$ cat config.mk
export PLATFORM = ihp-sg13g2
export DESIGN_NAME = mem_port_scheduler_flat
export DESIGN_NICKNAME = d
export VERILOG_FILES = /design/src/rtl/mem_port_scheduler_if.sv /design/src/rtl/mem_port_scheduler.sv /design/src/flat_wrapper.sv
export SDC_FILE = /design/constraint.sdc
export NUM_CORES = 1
export LEC_CHECK = 0
export ABC_AREA = 1
export BUFFER_PORTS_ARGS = -buffer_cell sg13g2_buf_2
export CAP_MARGIN = 15
export CORE_ASPECT_RATIO = 1.25
export CORE_MARGIN = 18
export CORE_UTILIZATION = 53
export DETAILED_ROUTE_END_ITERATION = 6
export PLACE_DENSITY = 0.91
export SLEW_MARGIN = 30
export SYNTH_ARGS = -nofsm -noshare
export SYNTH_HDL_FRONTEND = slang
export SYNTH_SLANG_ARGS = --single-unit
$ cat constraint.sdc
create_clock -name clk -period 1.95 [get_ports clk]
set_clock_uncertainty 0.1 [all_clocks]
set_input_delay 0.2925 -clock clk [delete_from_list [all_inputs] [get_ports clk]]
set_output_delay 0.2925 -clock clk [all_outputs]
set_load 0.1 [all_outputs]
$ cat src/rtl/mem_port_scheduler_if.sv
// Client-side and memory-side signal bundle for the shared memory port scheduler.
// The slave modport is the scheduler view; master is the clients/memory view.
interface mem_port_scheduler_if #(
    parameter int unsigned NUM_CLIENTS = 4,
    parameter int unsigned ADDR_WIDTH  = 32,
    parameter int unsigned DATA_WIDTH  = 32
);
    logic [NUM_CLIENTS-1:0]            requests;
    logic [NUM_CLIENTS-1:0]            req_wr;
    logic [NUM_CLIENTS*ADDR_WIDTH-1:0] req_addr;
    logic [NUM_CLIENTS*DATA_WIDTH-1:0] req_wdata;
    logic [NUM_CLIENTS-1:0]            grants;
    logic [NUM_CLIENTS-1:0]            done;
    logic [DATA_WIDTH-1:0]             rdata;
    logic                              err;
    logic                              mem_req;
    logic                              mem_wr;
    logic [ADDR_WIDTH-1:0]             mem_addr;
    logic [DATA_WIDTH-1:0]             mem_wdata;
    logic                              mem_ack;
    logic [DATA_WIDTH-1:0]             mem_rdata;

    modport slave (
        input  requests, req_wr, req_addr, req_wdata, mem_ack, mem_rdata,
        output grants, done, rdata, err, mem_req, mem_wr, mem_addr, mem_wdata
    );

    modport master (
        output requests, req_wr, req_addr, req_wdata, mem_ack, mem_rdata,
        input  grants, done, rdata, err, mem_req, mem_wr, mem_addr, mem_wdata
    );
endinterface

$ cat src/rtl/mem_port_scheduler.sv
// Round-robin arbiter granting one client at a time onto a single memory port,
// with an ack timeout that completes the transaction with an error flag.
module mem_port_scheduler #(
    parameter int unsigned NUM_CLIENTS = 4,
    parameter int unsigned ADDR_WIDTH  = 32,
    parameter int unsigned DATA_WIDTH  = 32,
    parameter int unsigned TIMEOUT     = 255
) (
    input  logic                  clk,
    input  logic                  rst_n,
    mem_port_scheduler_if.slave   bus
);
    localparam int unsigned IDX_W = (NUM_CLIENTS > 1) ? $clog2(NUM_CLIENTS) : 1;
    localparam int unsigned CNT_W = $clog2(TIMEOUT + 1);

    localparam logic [1:0] S_IDLE   = 2'd0;
    localparam logic [1:0] S_ACCESS = 2'd1;
    localparam logic [1:0] S_RESP   = 2'd2;

    logic [1:0]             state_q,     state_d;
    logic [NUM_CLIENTS-1:0] grants_q,    grants_d;
    logic [NUM_CLIENTS-1:0] done_q,      done_d;
    logic                   err_q,       err_d;
    logic [DATA_WIDTH-1:0]  rdata_q,     rdata_d;
    logic                   mem_req_q,   mem_req_d;
    logic                   mem_wr_q,    mem_wr_d;
    logic [ADDR_WIDTH-1:0]  mem_addr_q,  mem_addr_d;
    logic [DATA_WIDTH-1:0]  mem_wdata_q, mem_wdata_d;
    logic [CNT_W-1:0]       cnt_q,       cnt_d;
    logic [IDX_W-1:0]       win_q,       win_d;
    logic [IDX_W-1:0]       last_q,      last_d;

    logic                   hi_vld_c, lo_vld_c;
    logic [IDX_W-1:0]       hi_idx_c, lo_idx_c, pick_idx_c;
    logic                   sel_wr_c;
    logic [ADDR_WIDTH-1:0]  sel_addr_c;
    logic [DATA_WIDTH-1:0]  sel_wdata_c;

    // Round robin: lowest requester above last_q, else lowest requester overall.
    always_comb begin
        hi_vld_c = 1'b0;
        hi_idx_c = '0;
        lo_vld_c = 1'b0;
        lo_idx_c = '0;
        for (int unsigned i = 0; i < NUM_CLIENTS; i++) begin
            if (!hi_vld_c && bus.requests[i] && (IDX_W'(i) > last_q)) begin
                hi_vld_c = 1'b1;
                hi_idx_c = IDX_W'(i);
            end
            if (!lo_vld_c && bus.requests[i]) begin
                lo_vld_c = 1'b1;
                lo_idx_c = IDX_W'(i);
            end
        end
        pick_idx_c = hi_vld_c ? hi_idx_c : lo_idx_c;
    end

    always_comb begin
        sel_wr_c    = 1'b0;
        sel_addr_c  = '0;
        sel_wdata_c = '0;
        for (int unsigned i = 0; i < NUM_CLIENTS; i++) begin
            if (IDX_W'(i) == pick_idx_c) begin
                sel_wr_c    = bus.req_wr[i];
                sel_addr_c  = bus.req_addr[i*ADDR_WIDTH +: ADDR_WIDTH];
                sel_wdata_c = bus.req_wdata[i*DATA_WIDTH +: DATA_WIDTH];
            end
        end
    end

    always_comb begin
        state_d     = state_q;
        grants_d    = grants_q;
        done_d      = '0;
        err_d       = 1'b0;
        rdata_d     = rdata_q;
        mem_req_d   = mem_req_q;
        mem_wr_d    = mem_wr_q;
        mem_addr_d  = mem_addr_q;
        mem_wdata_d = mem_wdata_q;
        cnt_d       = cnt_q;
        win_d       = win_q;
        last_d      = last_q;
        case (state_q)
            S_IDLE: begin
                grants_d  = '0;
                mem_req_d = 1'b0;
                if (lo_vld_c) begin
                    state_d     = S_ACCESS;
                    grants_d    = NUM_CLIENTS'(1) << pick_idx_c;
                    win_d       = pick_idx_c;
                    mem_req_d   = 1'b1;
                    mem_wr_d    = sel_wr_c;
                    mem_addr_d  = sel_addr_c;
                    mem_wdata_d = sel_wdata_c;
                    cnt_d       = '0;
                end
            end
            S_ACCESS: begin
                // An ack arriving on the timeout cycle still completes cleanly.
                if (bus.mem_ack) begin
                    if (!mem_wr_q) rdata_d = bus.mem_rdata;
                    mem_req_d = 1'b0;
                    done_d    = grants_q;
                    state_d   = S_RESP;
                end else begin
                    cnt_d = cnt_q + CNT_W'(1);
                    if (cnt_q == CNT_W'(TIMEOUT - 1)) begin
                        mem_req_d = 1'b0;
                        done_d    = grants_q;
                        err_d     = 1'b1;
                        state_d   = S_RESP;
                    end
                end
            end
            S_RESP: begin
                grants_d = '0;
                last_d   = win_q;
                state_d  = S_IDLE;
            end
            default: begin
                state_d   = S_IDLE;
                grants_d  = '0;
                mem_req_d = 1'b0;
            end
        endcase
    end

    always_ff @(posedge clk) begin
        if (!rst_n) begin
            state_q     <= S_IDLE;
            grants_q    <= '0;
            done_q      <= '0;
            err_q       <= 1'b0;
            rdata_q     <= '0;
            mem_req_q   <= 1'b0;
            mem_wr_q    <= 1'b0;
            mem_addr_q  <= '0;
            mem_wdata_q <= '0;
            cnt_q       <= '0;
            win_q       <= '0;
            last_q      <= IDX_W'(NUM_CLIENTS - 1);
        end else begin
            state_q     <= state_d;
            grants_q    <= grants_d;
            done_q      <= done_d;
            err_q       <= err_d;
            rdata_q     <= rdata_d;
            mem_req_q   <= mem_req_d;
            mem_wr_q    <= mem_wr_d;
            mem_addr_q  <= mem_addr_d;
            mem_wdata_q <= mem_wdata_d;
            cnt_q       <= cnt_d;
            win_q       <= win_d;
            last_q      <= last_d;
        end
    end

    assign bus.grants    = grants_q;
    assign bus.done      = done_q;
    assign bus.err       = err_q;
    assign bus.rdata     = rdata_q;
    assign bus.mem_req   = mem_req_q;
    assign bus.mem_wr    = mem_wr_q;
    assign bus.mem_addr  = mem_addr_q;
    assign bus.mem_wdata = mem_wdata_q;
endmodule
$ cat src/flat_wrapper.sv
// flat-port wrapper written by rule: the top's interface ports become plain ports
module mem_port_scheduler_flat 
#(
    parameter int unsigned NUM_CLIENTS = 4,
    parameter int unsigned ADDR_WIDTH  = 32,
    parameter int unsigned DATA_WIDTH  = 32,
    parameter int unsigned TIMEOUT     = 255
)
  (clk, rst_n, bus_requests, bus_req_wr, bus_req_addr, bus_req_wdata, bus_mem_ack, bus_mem_rdata, bus_grants, bus_done, bus_rdata, bus_err, bus_mem_req, bus_mem_wr, bus_mem_addr, bus_mem_wdata);
  mem_port_scheduler_if #(.NUM_CLIENTS(NUM_CLIENTS), .ADDR_WIDTH(ADDR_WIDTH), .DATA_WIDTH(DATA_WIDTH)) bus_i ();
  input  logic clk;
  input  logic rst_n;
  input wire logic [$bits(bus_i.requests)-1:0] bus_requests;
  input wire logic [$bits(bus_i.req_wr)-1:0] bus_req_wr;
  input wire logic [$bits(bus_i.req_addr)-1:0] bus_req_addr;
  input wire logic [$bits(bus_i.req_wdata)-1:0] bus_req_wdata;
  input wire logic [$bits(bus_i.mem_ack)-1:0] bus_mem_ack;
  input wire logic [$bits(bus_i.mem_rdata)-1:0] bus_mem_rdata;
  output wire logic [$bits(bus_i.grants)-1:0] bus_grants;
  output wire logic [$bits(bus_i.done)-1:0] bus_done;
  output wire logic [$bits(bus_i.rdata)-1:0] bus_rdata;
  output wire logic [$bits(bus_i.err)-1:0] bus_err;
  output wire logic [$bits(bus_i.mem_req)-1:0] bus_mem_req;
  output wire logic [$bits(bus_i.mem_wr)-1:0] bus_mem_wr;
  output wire logic [$bits(bus_i.mem_addr)-1:0] bus_mem_addr;
  output wire logic [$bits(bus_i.mem_wdata)-1:0] bus_mem_wdata;
  assign bus_i.requests = bus_requests;
  assign bus_i.req_wr = bus_req_wr;
  assign bus_i.req_addr = bus_req_addr;
  assign bus_i.req_wdata = bus_req_wdata;
  assign bus_i.mem_ack = bus_mem_ack;
  assign bus_i.mem_rdata = bus_mem_rdata;
  assign bus_grants = bus_i.grants;
  assign bus_done = bus_i.done;
  assign bus_rdata = bus_i.rdata;
  assign bus_err = bus_i.err;
  assign bus_mem_req = bus_i.mem_req;
  assign bus_mem_wr = bus_i.mem_wr;
  assign bus_mem_addr = bus_i.mem_addr;
  assign bus_mem_wdata = bus_i.mem_wdata;
  mem_port_scheduler #(.NUM_CLIENTS(NUM_CLIENTS), .ADDR_WIDTH(ADDR_WIDTH), .DATA_WIDTH(DATA_WIDTH), .TIMEOUT(TIMEOUT)) u_core (.clk(clk), .rst_n(rst_n), .bus(bus_i));
endmodule
; ---- Word level (Yosys, flattened, before mapping)
; Index checks and enable logic that the tools add are counted.
[op_classes]
shifts = 1
multipliers = 0
order_cmp = 3
add_sub_neg = 1
div = 0
n_mux = 42
n_bitwise = 4
reduce_logical = 23
eq_ne = 9
[ops]
columns = op, n
row1 = $mux W32, 8
row2 = $mux W1, 17
row3 = $mux W2, 8
row4 = $mux W8, 2
row5 = $pmux W8 S2, 1
row6 = $mux W4, 3
row7 = $add A8 B1 Y8 const B, 1
row8 = $eq A8 B8 Y1 const B, 1
row9 = $logic_and A1 B1 Y1, 8
row10 = $pmux W4 S2, 1
row11 = $reduce_and A2 Y1, 4
row12 = $reduce_and A3 Y1, 2
row13 = $logic_not A1 Y1, 5
row14 = $eq A2 B2 Y1 const A, 2
row15 = $gt A2 B2 Y1 const A, 2
row16 = $logic_not A2 Y1, 2
row17 = $not A1 Y1, 4
row18 = $pmux W2 S2, 1
row19 = $shl A1 B2 Y4 const A, 1
row20 = $ne A3 B2 Y1 const B, 1
row21 = $pmux W1 S3, 1
row22 = $reduce_or A3 Y1, 1
row23 = $eq A1 B2 Y1 const A, 1
row24 = $eq A2 B1 Y1 const B, 1
row25 = other kinds (5), 5
[totals]
ff_bits = 121
romBits = 0
output_inout_bits = 107
latch_bits = 0
wordCells = 95
n_memories = 0
inputBits = 299
ramBits = 0

; ---- Logic depth before layout (Yosys ltp)
; Gate-level depths: netlist (run 1).
[depth]
word_depth = 17
depth_mapped = 13
mapped_depth_nobuf = 9

; ---- Worst setup path after synthesis (run 1)
; OpenSTA, ideal clock, no wires.
[synth_timing]
path_type = input -> register
start = input bus_requests[0]
end = register u_core.mem_addr_q[5] (netlist: u_core.bus.mem_addr[5])
path_stages = 13
setup_ns = 0.126
t_required_ns = 1.724
path_buffers = 4
arrival_time_ns = 1.062
slack_ns = 0.662
cell_sequence = inv_1 nand2_1 nand2_1 nand3_1 buf_2 nand2_2 buf_8 nand2_2 buf_8 buf_8 nor2b_1 nor2_1 a21oi_1
[synth_via]
elab_chain_len = 16
word_cells_on_any_way = 23
cone_classes = eq/ne (3) / mux (12) / reduce/logical (8)
[synth_lines]
columns = item, line_no
row1 = start: declaration, flat_wrapper.sv:13  ; input wire logic [$bits(bus_i.requests)-1:0] bus_requests;
row2 = $mux W1 *, mem_port_scheduler.sv:50  ; if (!lo_vld_c && bus.requests[i]) begin
row3 = $logic_not A1 Y1, mem_port_scheduler.sv:50
row4 = $logic_and A1 B1 Y1, mem_port_scheduler.sv:50
row5 = $mux W1, mem_port_scheduler.sv:50
row6 = $logic_not A1 Y1, mem_port_scheduler.sv:50
row7 = $logic_and A1 B1 Y1, mem_port_scheduler.sv:50
row8 = $mux W1, mem_port_scheduler.sv:50
row9 = $logic_not A1 Y1, mem_port_scheduler.sv:50
row10 = $logic_and A1 B1 Y1, mem_port_scheduler.sv:50
row11 = $mux W2, mem_port_scheduler.sv:50
row12 = $mux W2, mem_port_scheduler.sv:55  ; pick_idx_c = hi_vld_c ? hi_idx_c : lo_idx_c;
row13 = $logic_not A2 Y1, mem_port_scheduler.sv:63  ; if (IDX_W'(i) == pick_idx_c) begin
row14 = $mux W32 (4 in series), mem_port_scheduler.sv:63
row15 = end signal: assignment, mem_port_scheduler.sv:151  ; mem_addr_q <= mem_addr_d;
row16 = end: declaration, mem_port_scheduler.sv:27  ; logic [ADDR_WIDTH-1:0] mem_addr_q, mem_addr_d;
; Mark *: on every way between the ends. The rest lies on a longest branch, timed or not.
; A chain may end at the register's enable or synchronous reset.

; ---- Worst setup path in the final report (run 1)
[layout_timing]
start = register u_core.last_q[1]
end = register u_core.mem_addr_q[31] (netlist: u_core.bus.mem_addr[31])
[layout_via]
elab_chain_len = 17
word_cells_on_any_way = 25
cone_classes = order compare (3) / eq/ne (3) / mux (11) / reduce/logical (8)
[layout_lines]
columns = item, line_no
row1 = start: declaration, mem_port_scheduler.sv:31  ; logic [IDX_W-1:0] last_q, last_d;
row2 = start signal: assignment, mem_port_scheduler.sv:142  ; last_q <= IDX_W'(NUM_CLIENTS - 1);
row3 = start signal: assignment, mem_port_scheduler.sv:155  ; last_q <= last_d;
row4 = $gt A1 B2 Y1, mem_port_scheduler.sv:46  ; if (!hi_vld_c && bus.requests[i] && (IDX_W'(i) > last_q)) begin
row5 = $logic_and A1 B1 Y1, mem_port_scheduler.sv:46
row6 = $mux W1, mem_port_scheduler.sv:46
row7 = $logic_not A1 Y1, mem_port_scheduler.sv:46
row8 = $logic_and A1 B1 Y1 (2 in series), mem_port_scheduler.sv:46
row9 = $mux W1, mem_port_scheduler.sv:46
row10 = $logic_not A1 Y1, mem_port_scheduler.sv:46
row11 = $logic_and A1 B1 Y1 (2 in series), mem_port_scheduler.sv:46
row12 = $mux W2 or $mux W1 (tied branches), mem_port_scheduler.sv:46
row13 = $mux W2 *, mem_port_scheduler.sv:55
row14 = $logic_not A2 Y1, mem_port_scheduler.sv:63
row15 = $mux W32 (3 in series), mem_port_scheduler.sv:63
row16 = $mux W32 *, mem_port_scheduler.sv:63
; Marked as above.

==> results.tsv, run 1 <==
stage	metric	value	unit
run_status	status	finished, violations left	
run_status	failing checks	fanout limit	
floorplanning	chip height	219.7	um
synth	Cells after Synth	1144	
synth	syn avg cell area	12.50	um^2
floorplanning	Core ar.	26560	um^2
sta	setup tns final	0	ps
cells_and_area	nets@finish	2071	
route	routed length per placed instance	25.37	um
synth	count leader, synth	inv_1	
global_route	All-Layer GR Usage	14.62	%
critical_path	Setup crit end kind	flop	
critical_path	type of origin of the critical path	flop	
worst_hold_path	worst min-delay path category	primary input to flop	
sta	fin crit share	80.24	%
synth	Mapped Area	14300	um^2
clock_network	clock root cell	buf_8	
cells_and_area	fillers	1159	
clock_network	Longest Clk Path Bufs	3	
power_and_ir_drop	switching power	2.723	mW
cells_and_area	area grow syn2layout	44.53	%
critical_path	Worst EP required	2090	ps
critical_path	worst r2r path cells	10	
route	Routed WL	45090	um
power_and_ir_drop	Logic pwr share	23.7	%
placement	Post-DP HPWL	37680	um
clock_network	clk sinks	121	
placement	PortBufs	405	
synth	synthesized flop and latch total	121	
global_route	vias in the first global route	9534	
power_and_ir_drop	switching share of power	28.72	%
global_route	largest net degree at the start of global routing	17	
sta	RSZ-0062 raised after global routing	false	
floorplanning	Die ar.	40190	um^2
global_route	Top Usage Layer GRT	Metal2	
critical_path	setup slack, reg-to-reg	390	ps
placement	GPL Wtd Cong	0.6523	
clock_network	# resized after CTS	0	
route	Pre-Repair DR Iteration Count	4	
critical_path	reg-to-reg critical path startpoint	u_core.last_q[1]	
clock_network	Post-CTS Setup Inserts	0	
floorplanning	# Taps	0	
synth	sequential element share of the synthesized area	41.44	%
synth	largest cells by area after synthesis	dfrbpq_1 41%, a21oi_1 11%, nor3_1 8.4%	
cells_and_area	share of cells above drive strength 1	28.87	%
floorplanning	cell row count	48	
global_route	Metal2 GRT Util	36.26	%
power_and_ir_drop	Pleak	527.9	nW
sta	fmax	639.1	MHz
sta	Worst-Margin Slew	291.9	ps
sta	max-fanout violation count	1	
route	number of routed nets with antenna violations	0	
sta	slew margin rel.	88.36	%
global_route	Metal4 global-route usage	0.9531	%
worst_hold_path	Hold Path End	u_core.bus.rdata[4]	
flow_run	number of max-cap violations	0	
route	Via Count	9699	
route	DR DRC count	0	
clock_network	Worst-Skew Late Latency	360	ps
cells_and_area	post-route cell area	20680	um^2
route	DRT iter0 DRCs	658	
global_route	first-pass GRT wire length	65920	um
critical_path	CP Class	flop to flop	
synth	post-synth top area share	41.44	%
sta	min Tclk post-route	1565	ps
worst_hold_path	hold depth	3	
clock_network	clock tree from TritonCTS	done	
floorplanning	Starting Density	53.85	%
global_route	initial antenna violation count	0	
synth	most instantiated cells after synthesis	181 x inv_1, 176 x a21oi_1, 146 x nor2_1	
synth	ys flop type	dfrbpq_1	
worst_hold_path	min-delay src	bus_mem_rdata[4]	
floorplanning	IO Count	406	
global_route	total gr overflow	0	
synth	largest area contributor in the netlist	dfrbpq_1	
power_and_ir_drop	Seq pwr share	40.3	%
critical_path	largest fanout on the critical path	8	
floorplanning	die width	182.9	um
synth	Yosys warning count	1	
cells_and_area	diodes inserted	0	
critical_path	worst r2r dst	u_core.bus.mem_addr[31]	
power_and_ir_drop	PD cells	458.7	nW/um^2
clock_network	Clock transition at path regs	20	ps
clock_network	CTS Buf Count	49	
synth	Synth cell types	21	
route	vias per cell	5.458	
sta	Slew Limit Fails	0	
power_and_ir_drop	power share of the clock group	36.0	%
clock_network	H-tree depth	5	
sta	final setup violation count	0	
critical_path	Worst Path Arrival	1700	ps
power_and_ir_drop	Final Power	9.484	mW
power_and_ir_drop	VDD IR max	12.67	mV
power_and_ir_drop	cell internal pwr	6.760	mW
placement	Cell Area, Placed	19120	um^2
global_route	Metal3 Track Usage GR	22.90	%
sta	Fin. Hold Viols	0	
[critical path, stage by stage (launching register included)]
cell	delay, ps
dfrbpq_1	210
inv_2	50
nand2_2	70
nand2_1	50
nand3_1	130
buf_1	170
buf_1	170
buf_1	190
nor3_1	160
nor2_1	70
a21oi_1	60
[cells in the final DEF (no fill, tap or decap), drive strengths merged]
| master | instances |
|---|---|
| dfrbpq | 121 |
| nor3 | 133 |
| nor2 | 148 |
| nand4 | 2 |
| buf | 593 |
| nor2b | 65 |
| o21ai | 40 |
| nand3b | 1 |
| nand2b | 4 |
| a21oi | 176 |
| nand2 | 102 |
| tiehi | 121 |
| dlygate4sd3 | 1 |
| inv | 191 |
| nand3 | 79 |
[flip-flops by register name, summed over array words and instances, names as in the netlist]
register	count
u_core.bus.grants	4
u_core.bus.done	4
u_core.bus.mem_req	1
u_core.bus.mem_wr	1
u_core.bus.mem_wdata	32
u_core.win_q	2
u_core.bus.mem_addr	32
u_core.bus.err	1
u_core.cnt_q	8
u_core.bus.rdata	32
u_core.state_q	2
u_core.last_q	2
[worst max path at each step]
stage	start	end	slack, ps	cells past startpoint
after CTS	u_core.last_q[1]	u_core.bus.mem_addr[5]	370	9
after global routing	u_core.last_q[1]	u_core.bus.mem_addr[31]	240	10
after floorplan	bus_requests[0]	u_core.bus.mem_addr[5]	660	13
after global placement	bus_requests[2]	u_core.bus.mem_addr[25]	280	12
after detailed placement	bus_requests[2]	u_core.bus.mem_addr[25]	250	12
final	u_core.last_q[1]	u_core.bus.mem_addr[31]	390	10
[kinds of logic after synthesis]
logic type | synth area share [%]
AO/OA/AOI/OAI | 13.70
other | 0.05074
buffers and inverters | 13.10
AND/OR/NAND/NOR | 31.71
flip-flops | 41.44
[power groups by stage]
| stage | Sequential [mW] | Clock, mW | Combinational [mW] |
|---|---|---|---|
| 2_1_floorplan | 4.72 | 0 | 0.654 |
| 3_3_place_gp | 3.83 | 0 | 2.18 |
| 3_5_place_dp | 3.85 | 0 | 2.22 |
| 4_1_cts | 3.82 | 3.44 | 2.23 |
| 5_1_grt | 3.84 | 3.58 | 2.38 |
| 6_report | 3.82 | 3.42 | 2.24 |
[through the flow]
step	hold slack [ps]	utilization, %	instances	worst slack [ps]
global route	2.811	77.83	1777	241.6
CTS	12.86	77.83	1777	367.5
global placement	174.7	71.97	1720	284.3
detailed placement	179.1	71.97	1720	249.1
finish	37.56	77.83	1777	385.4
floorplan	176.4	-	1264	662.0
[cell type report]
class / instances / area, um^2 / area share (%)
multi-input combinational: 750 / 6496 / 31.42
sequential: 121 / 5928 / 28.67
timing repair buffer: 545 / 4824 / 23.33
clock buffer: 49 / 1504 / 7.275
inverter: 184 / 1007 / 4.871
tie: 121 / 878.2 / 4.247
clock inverter: 7 / 38.10 / 0.1843
[what timing repair did]
action	CTS	global route
hold buffers	1	0
endpoints found under the hold margin	1	0
endpoints found under the setup margin	0	0
[metal layers]
| layer | routed length, um | up-vias |
|---|---|---|
| Metal1 | - | 4883 |
| Metal4 | 3415 | 5 |
| Metal2 | 21650 | 4362 |
| Metal5 | 12 | - |
| Metal3 | 20010 | 449 |
(Power assumes the default switching activity.)
==> inputs of run 2 (changes only) <==
CORE_UTILIZATION = 50   (was 53)
PLACE_DENSITY = 0.87   (was 0.91)
clock period = 1.6 ns   (was 1.95 ns; I/O delays follow)
==> run 2 against run 1 <==
- the run still ends with fanout limit unresolved
- clock power up 22%
- cell area rose by 3.3%
- via count is 2.5% higher
- critical path depth stayed put
- utilization shrank 1.3 points
- non-clock buffer count increased by 36
- final cell count grew 2.0%
- maximum frequency increased by 5.6%
- global-route usage rose by 0.13 points
- worst setup slack worse by 270 ps
- largest power group unchanged
==> results.tsv, run 2 (synthesized netlist as in run 1, its figures left out) <==
stage	metric	value	unit
floorplanning	cell row count	49	
global_route	All-Layer GR Usage	14.75	%
cells_and_area	area grow syn2layout	49.35	%
cells_and_area	post-route cell area	21360	um^2
clock_network	Worst-Skew Late Latency	360	ps
critical_path	cell family with most CP delay	buffers and inverters	
global_route	largest net degree at the start of global routing	17	
global_route	first-pass GRT wire length	70410	um
critical_path	Worst Path Arrival	1620	ps
floorplanning	Die ar.	42160	um^2
run_status	failing checks	fanout limit	
power_and_ir_drop	switching share of power	28.77	%
cells_and_area	nets@finish	2107	
placement	PortBufs	405	
worst_hold_path	worst min-delay path category	primary input to flop	
sta	fin crit share	92.61	%
floorplanning	Starting Density	51.24	%
route	Via Count	9942	
route	DRT iter0 DRCs	795	
critical_path	Setup crit end kind	flop	
sta	Slew Limit Fails	0	
floorplanning	# Taps	0	
cells_and_area	most frequent cells in the layout	435 x buf_2, 188 x inv_1, 176 x a21oi_1	
clock_network	clock root cell	buf_8	
power_and_ir_drop	Pleak	576.8	nW
global_route	total gr overflow	0	
route	vias per cell	5.484	
critical_path	worst r2r path cells	10	
sta	max-fanout violation count	1	
cells_and_area	diodes inserted	0	
floorplanning	die width	187.3	um
sta	fmax	674.8	MHz
route	number of routed nets with antenna violations	0	
placement	Setup WS pre-CTS	20.24	ps
critical_path	max incr delay on CP	220	ps
sta	RSZ-0062 raised after global routing	false	
critical_path	most frequent CP cell	buf_2	
sta	final setup margin	118.2	ps
global_route	vias in the first global route	9790	
clock_network	clk sinks	121	
power_and_ir_drop	power share of the clock group	35.7	%
power_and_ir_drop	Logic pwr share	24.3	%
cells_and_area	most common cell after layout, fill and taps aside	buf_2	
route	DR DRC count	0	
critical_path	type of origin of the critical path	flop	
global_route	initial antenna violation count	0	
sta	Worst-Margin Slew	277.9	ps
clock_network	CTS Buf Count	49	
flow_run	number of max-cap violations	0	
sta	min Tclk post-route	1482	ps
clock_network	Post-CTS Setup Inserts	0	
power_and_ir_drop	cell internal pwr	8.315	mW
power_and_ir_drop	VDD IR max	44.55	mV
route	routed length per placed instance	26.20	um
power_and_ir_drop	PD cells	546.4	nW/um^2
route	Pre-Repair DR Iteration Count	5	
critical_path	largest fanout on the critical path	8	
worst_hold_path	hold depth	4	
power_and_ir_drop	switching power	3.358	mW
critical_path	slowest CP cell	dfrbpq_1	
sta	final setup violation count	0	
clock_network	Clock transition at path regs	20	ps
cells_and_area	share of cells above drive strength 1	29.78	%
critical_path	Worst EP required	1740	ps
placement	GPL Wtd Cong	0.6490	
critical_path	worst path cell trace	inv_2 -> nand2_2 -> nand2_1 -> nand3_1 -> buf_2 -> buf_1 -> buf_2 -> nor3_1 -> nor2_1 -> a21oi_1	
floorplanning	chip height	225.1	um
route	Routed WL	47500	um
clock_network	Longest Clk Path Bufs	3	
critical_path	CP Class	flop to flop	
critical_path	number of cells on the critical path	10	
critical_path	crit path buf inv count	4	
sta	slew margin rel.	88.92	%
placement	Post-DP HPWL	37900	um
clock_network	clock tree from TritonCTS	done	
power_and_ir_drop	Seq pwr share	40.0	%
sta	setup tns final	0	ps
sta	Fin. Hold Viols	0	
placement	Cell Area, Placed	19280	um^2
run_status	status	finished, violations left	
floorplanning	IO Count	406	
power_and_ir_drop	Final Power	11.67	mW
floorplanning	Core ar.	27920	um^2
clock_network	H-tree depth	5	
==> run 2: cell types whose count changed in the layout (fill, tap and decap cells not counted), sizes merged <==
cell	delta
dlygate4sd3	+32
buf	+4
==> run 2: power groups by stage <==
stage | clock network, mW | registers, mW | logic, mW
after floorplan | 0 | 5.76 | 0.797
after global placement | 0 | 4.68 | 2.70
after detailed placement | 0 | 4.69 | 2.74
after CTS | 4.19 | 4.66 | 2.80
after global routing | 4.35 | 4.69 | 3.00
final | 4.17 | 4.67 | 2.84
==> run 2: worst reg2reg max path, delay by kind of cell, from the launching register on <==
kind            cells  stage delay (ps)
simple gates        5              480
buf+inv             4              510
compound gates      1               70
flops               1              220
==> run 2: through the flow <==
step | util, % | cells | hold slack, ps
after floorplan | - | 1264 | 176.4
after global placement | 69.07 | 1724 | 175.9
after detailed placement | 69.07 | 1724 | 181.9
after CTS | 76.52 | 1813 | 16.78
after global routing | 76.53 | 1813 | 24.87
final | 76.53 | 1813 | 45.88
==> run 2: path summary, 6_finish.rpt <==
kind,endpoint,slack (ps),start
setup / recovery,u_core.bus.mem_addr[22],120,u_core.last_q[1]
hold / removal,u_core.bus.mem_wdata[8],50,bus_req_wdata[104]
setup reg to reg,u_core.bus.mem_addr[22],120,u_core.last_q[1]
hold reg to reg,u_core.bus.rdata[1],190,u_core.bus.rdata[1]
==> run 2: final cells by class <==
type	instances	area (um^2)
Clock inverter	7	38.10
Tie cell	121	878.2
Fill cell	1260	6552
Inverter	184	1007
Clock buffer	49	1504
Timing Repair Buffer	581	5514
Sequential cell	121	5928
Multi-Input combinational cell	750	6496
==> run 2: layer usage <==
metal / up-vias / GRT usage [%] / wire, um
Metal1: 4958 / - / -
Metal2: 4486 / 37.43 / 23540
Metal3: 494 / 22.66 / 20820
Metal4: 4 / 0.7396 / 3132
Metal5: - / 0 / 8
==> run 2: repair_timing <==
| action | 4_1_cts | 5_1_grt |
|---|---|---|
| hold endpoints to repair | 33 | 0 |
| gates resized for setup | 0 | 1 |
| hold buffers | 33 | 0 |
| setup endpoints to repair | 0 | 4 |
==> inputs of run 3 (changes only) <==
CORE_UTILIZATION = 36   (was 50)
PLACE_DENSITY = 0.66   (was 0.87)
==> run 3 against run 2 <==
- the run still ends with fanout limit unresolved
- non-clock buffer count is 14 higher
- combinational power hardly changed
- critical path depth is 1 lower
- final cell count is 0.77% higher
- routed wire length is 3.4% lower
- utilization is 21 points lower
- clock-buffer cell count stayed put
- sequential cell count stayed put
- worst setup slack better by 53 ps
- first-iteration DRC count is 36% lower
- clock power hardly changed
- largest cell class unchanged
- largest power group unchanged
==> results.tsv, run 3 (synthesized netlist as in run 1, its figures left out) <==
stage	metric	value	unit
sta	final setup violation count	0	
route	DR DRC count	0	
critical_path	worst path cell trace	inv_2 -> nand2_2 -> nand3_1 -> nand3_1 -> buf_2 -> buf_1 -> nor3_1 -> nor2_1 -> a21oi_1	
worst_hold_path	worst min-delay path category	primary input to flop	
critical_path	type of origin of the critical path	flop	
clock_network	CTS Buf Count	49	
sta	Worst-Margin Slew	245.4	ps
route	vias per cell	5.187	
route	Pre-Repair DR Iteration Count	4	
route	number of routed nets with antenna violations	0	
cells_and_area	nets@finish	2121	
placement	Cells after DPL	1737	
route	Metal4 Wirelength	1782	um
run_status	failing checks	fanout limit	
critical_path	cell family with most CP delay	simple AND/OR/NAND/NOR gates	
run_status	status	finished, violations left	
global_route	vias in the first global route	9869	
sta	setup tns final	0	ps
sta	slew margin rel.	90.21	%
cells_and_area	diodes inserted	0	
placement	PortBufs	405	
cells_and_area	Register Area	5928	um^2
power_and_ir_drop	VDD IR max	8.266	mV
power_and_ir_drop	PD cells	539.2	nW/um^2
critical_path	CP Class	flop to flop	
route	length of routed wiring on Metal2	22980	um
flow_run	number of max-cap violations	0	
placement	Post-DP HPWL	37590	um
critical_path	slowest CP cell	dfrbpq_1	
critical_path	crit path buf inv count	3	
floorplanning	IO Count	406	
cells_and_area	non-filler cells, final	1827	
sta	hold_ws	43.16	ps
sta	min Tclk post-route	1429	ps
sta	fin crit share	89.28	%
floorplanning	cell row count	58	
sta	max-fanout violation count	1	
global_route	All-Layer GR Usage	10.74	%
critical_path	Worst Path Arrival	1570	ps
clock_network	Clock transition at path regs	20	ps
floorplanning	# Taps	0	
cells_and_area	share of cells above drive strength 1	30.43	%
global_route	total gr overflow	0	
clock_network	H-tree depth	5	
sta	RSZ-0062 raised after global routing	false	
route	Routed WL	45890	um
clock_network	clk sinks	121	
route	routed wl Metal3	21120	um
floorplanning	Core ar.	38940	um^2
route	DRT iter0 DRCs	511	
route	routed length per placed instance	25.11	um
sta	fmax	700.0	MHz
critical_path	most frequent CP cell	nand3_1	
cells_and_area	most frequent cells in the layout	435 x buf_2, 188 x inv_1, 175 x a21oi_1	
critical_path	largest fanout on the critical path	8	
clock_network	clock tree from TritonCTS	done	
critical_path	Worst EP required	1740	ps
sta	Fin. Hold Viols	0	
clock_network	Longest Clk Path Bufs	3	
critical_path	Setup crit end kind	flop	
cells_and_area	area occupied by multi-input gates	6516	um^2
critical_path	max incr delay on CP	220	ps
cells_and_area	Util after Layout	55.54	%
global_route	largest net degree at the start of global routing	17	
floorplanning	Die ar.	55470	um^2
route	Via Count	9477	
global_route	initial antenna violation count	0	
cells_and_area	area grow syn2layout	51.18	%
floorplanning	Starting Density	36.74	%
global_route	first-pass GRT wire length	67210	um
cells_and_area	most common cell after layout, fill and taps aside	buf_2	
clock_network	Worst-Skew Late Latency	380	ps
sta	Slew Limit Fails	0	
floorplanning	chip height	258.9	um
cells_and_area	fillers	2306	
clock_network	clock root cell	buf_8	
floorplanning	die width	214.3	um
power_and_ir_drop	Pleak	1216	nW
placement	GPL Wtd Cong	0.6132	
## run 3: cell type report
type	instances	area share, %
repair buffers	595	26.61
inverters	184	4.656
flip-flops and latches	121	27.41
clock buffers	49	6.955
clock inverters	7	0.1762
multi-input cells	750	30.13
tie cells	121	4.061
## run 3: routing by layer
metal | global-route usage, % | up-vias
Metal2 | 25.71 | 4231
Metal5 | 0 | -
Metal1 | - | 4986
Metal3 | 17.79 | 258
Metal4 | 0.2949 | 2
## run 3: worst register-to-register path, delay by kind of cell (launching register included)
| kind | cells | stage delay (ps) |
|---|---|---|
| flops | 1 | 220 |
| buf+inv | 3 | 390 |
| compound gates | 1 | 80 |
| simple gates | 5 | 490 |
## run 3: metrics by stage
| step | worst slack (ps) | power, mW | instance area, um^2 |
|---|---|---|---|
| global placement | 68.67 | 7.443 | 19480 |
| global route | 2.172 | 12.09 | 21630 |
| floorplan | 357.1 | 6.556 | 15180 |
| detailed placement | 45.38 | 7.456 | 19490 |
| CTS | 121.9 | 11.68 | 21570 |
| finish | 171.5 | 11.66 | 21630 |
## run 3: what timing repair did
| action | CTS | global route |
|---|---|---|
| setup buffers | 0 | 1 |
| setup endpoints to repair | 0 | 24 |
| resized for setup | 0 | 8 |
| hold buffers | 33 | 0 |
| hold endpoints to repair | 33 | 0 |
## run 3: path summary, 6_finish.rpt
kind                        startpoint                        to  slack, ps  cells past startpoint
hold / removal        bus_req_addr[51]   u_core.bus.mem_addr[19]         40                      5
hold reg to reg   u_core.bus.rdata[31]      u_core.bus.rdata[31]        180                      2
setup / recovery      u_core.last_q[1]  u_core.bus.mem_wdata[27]        170                      9
setup reg to reg      u_core.last_q[1]  u_core.bus.mem_wdata[27]        170                      9
## run 3: report_power, final
group          internal, mW  switching [mW]
sequential             4.53           0.127
combinational         0.852            2.00
clock                  2.97            1.18
total                  8.35            3.31
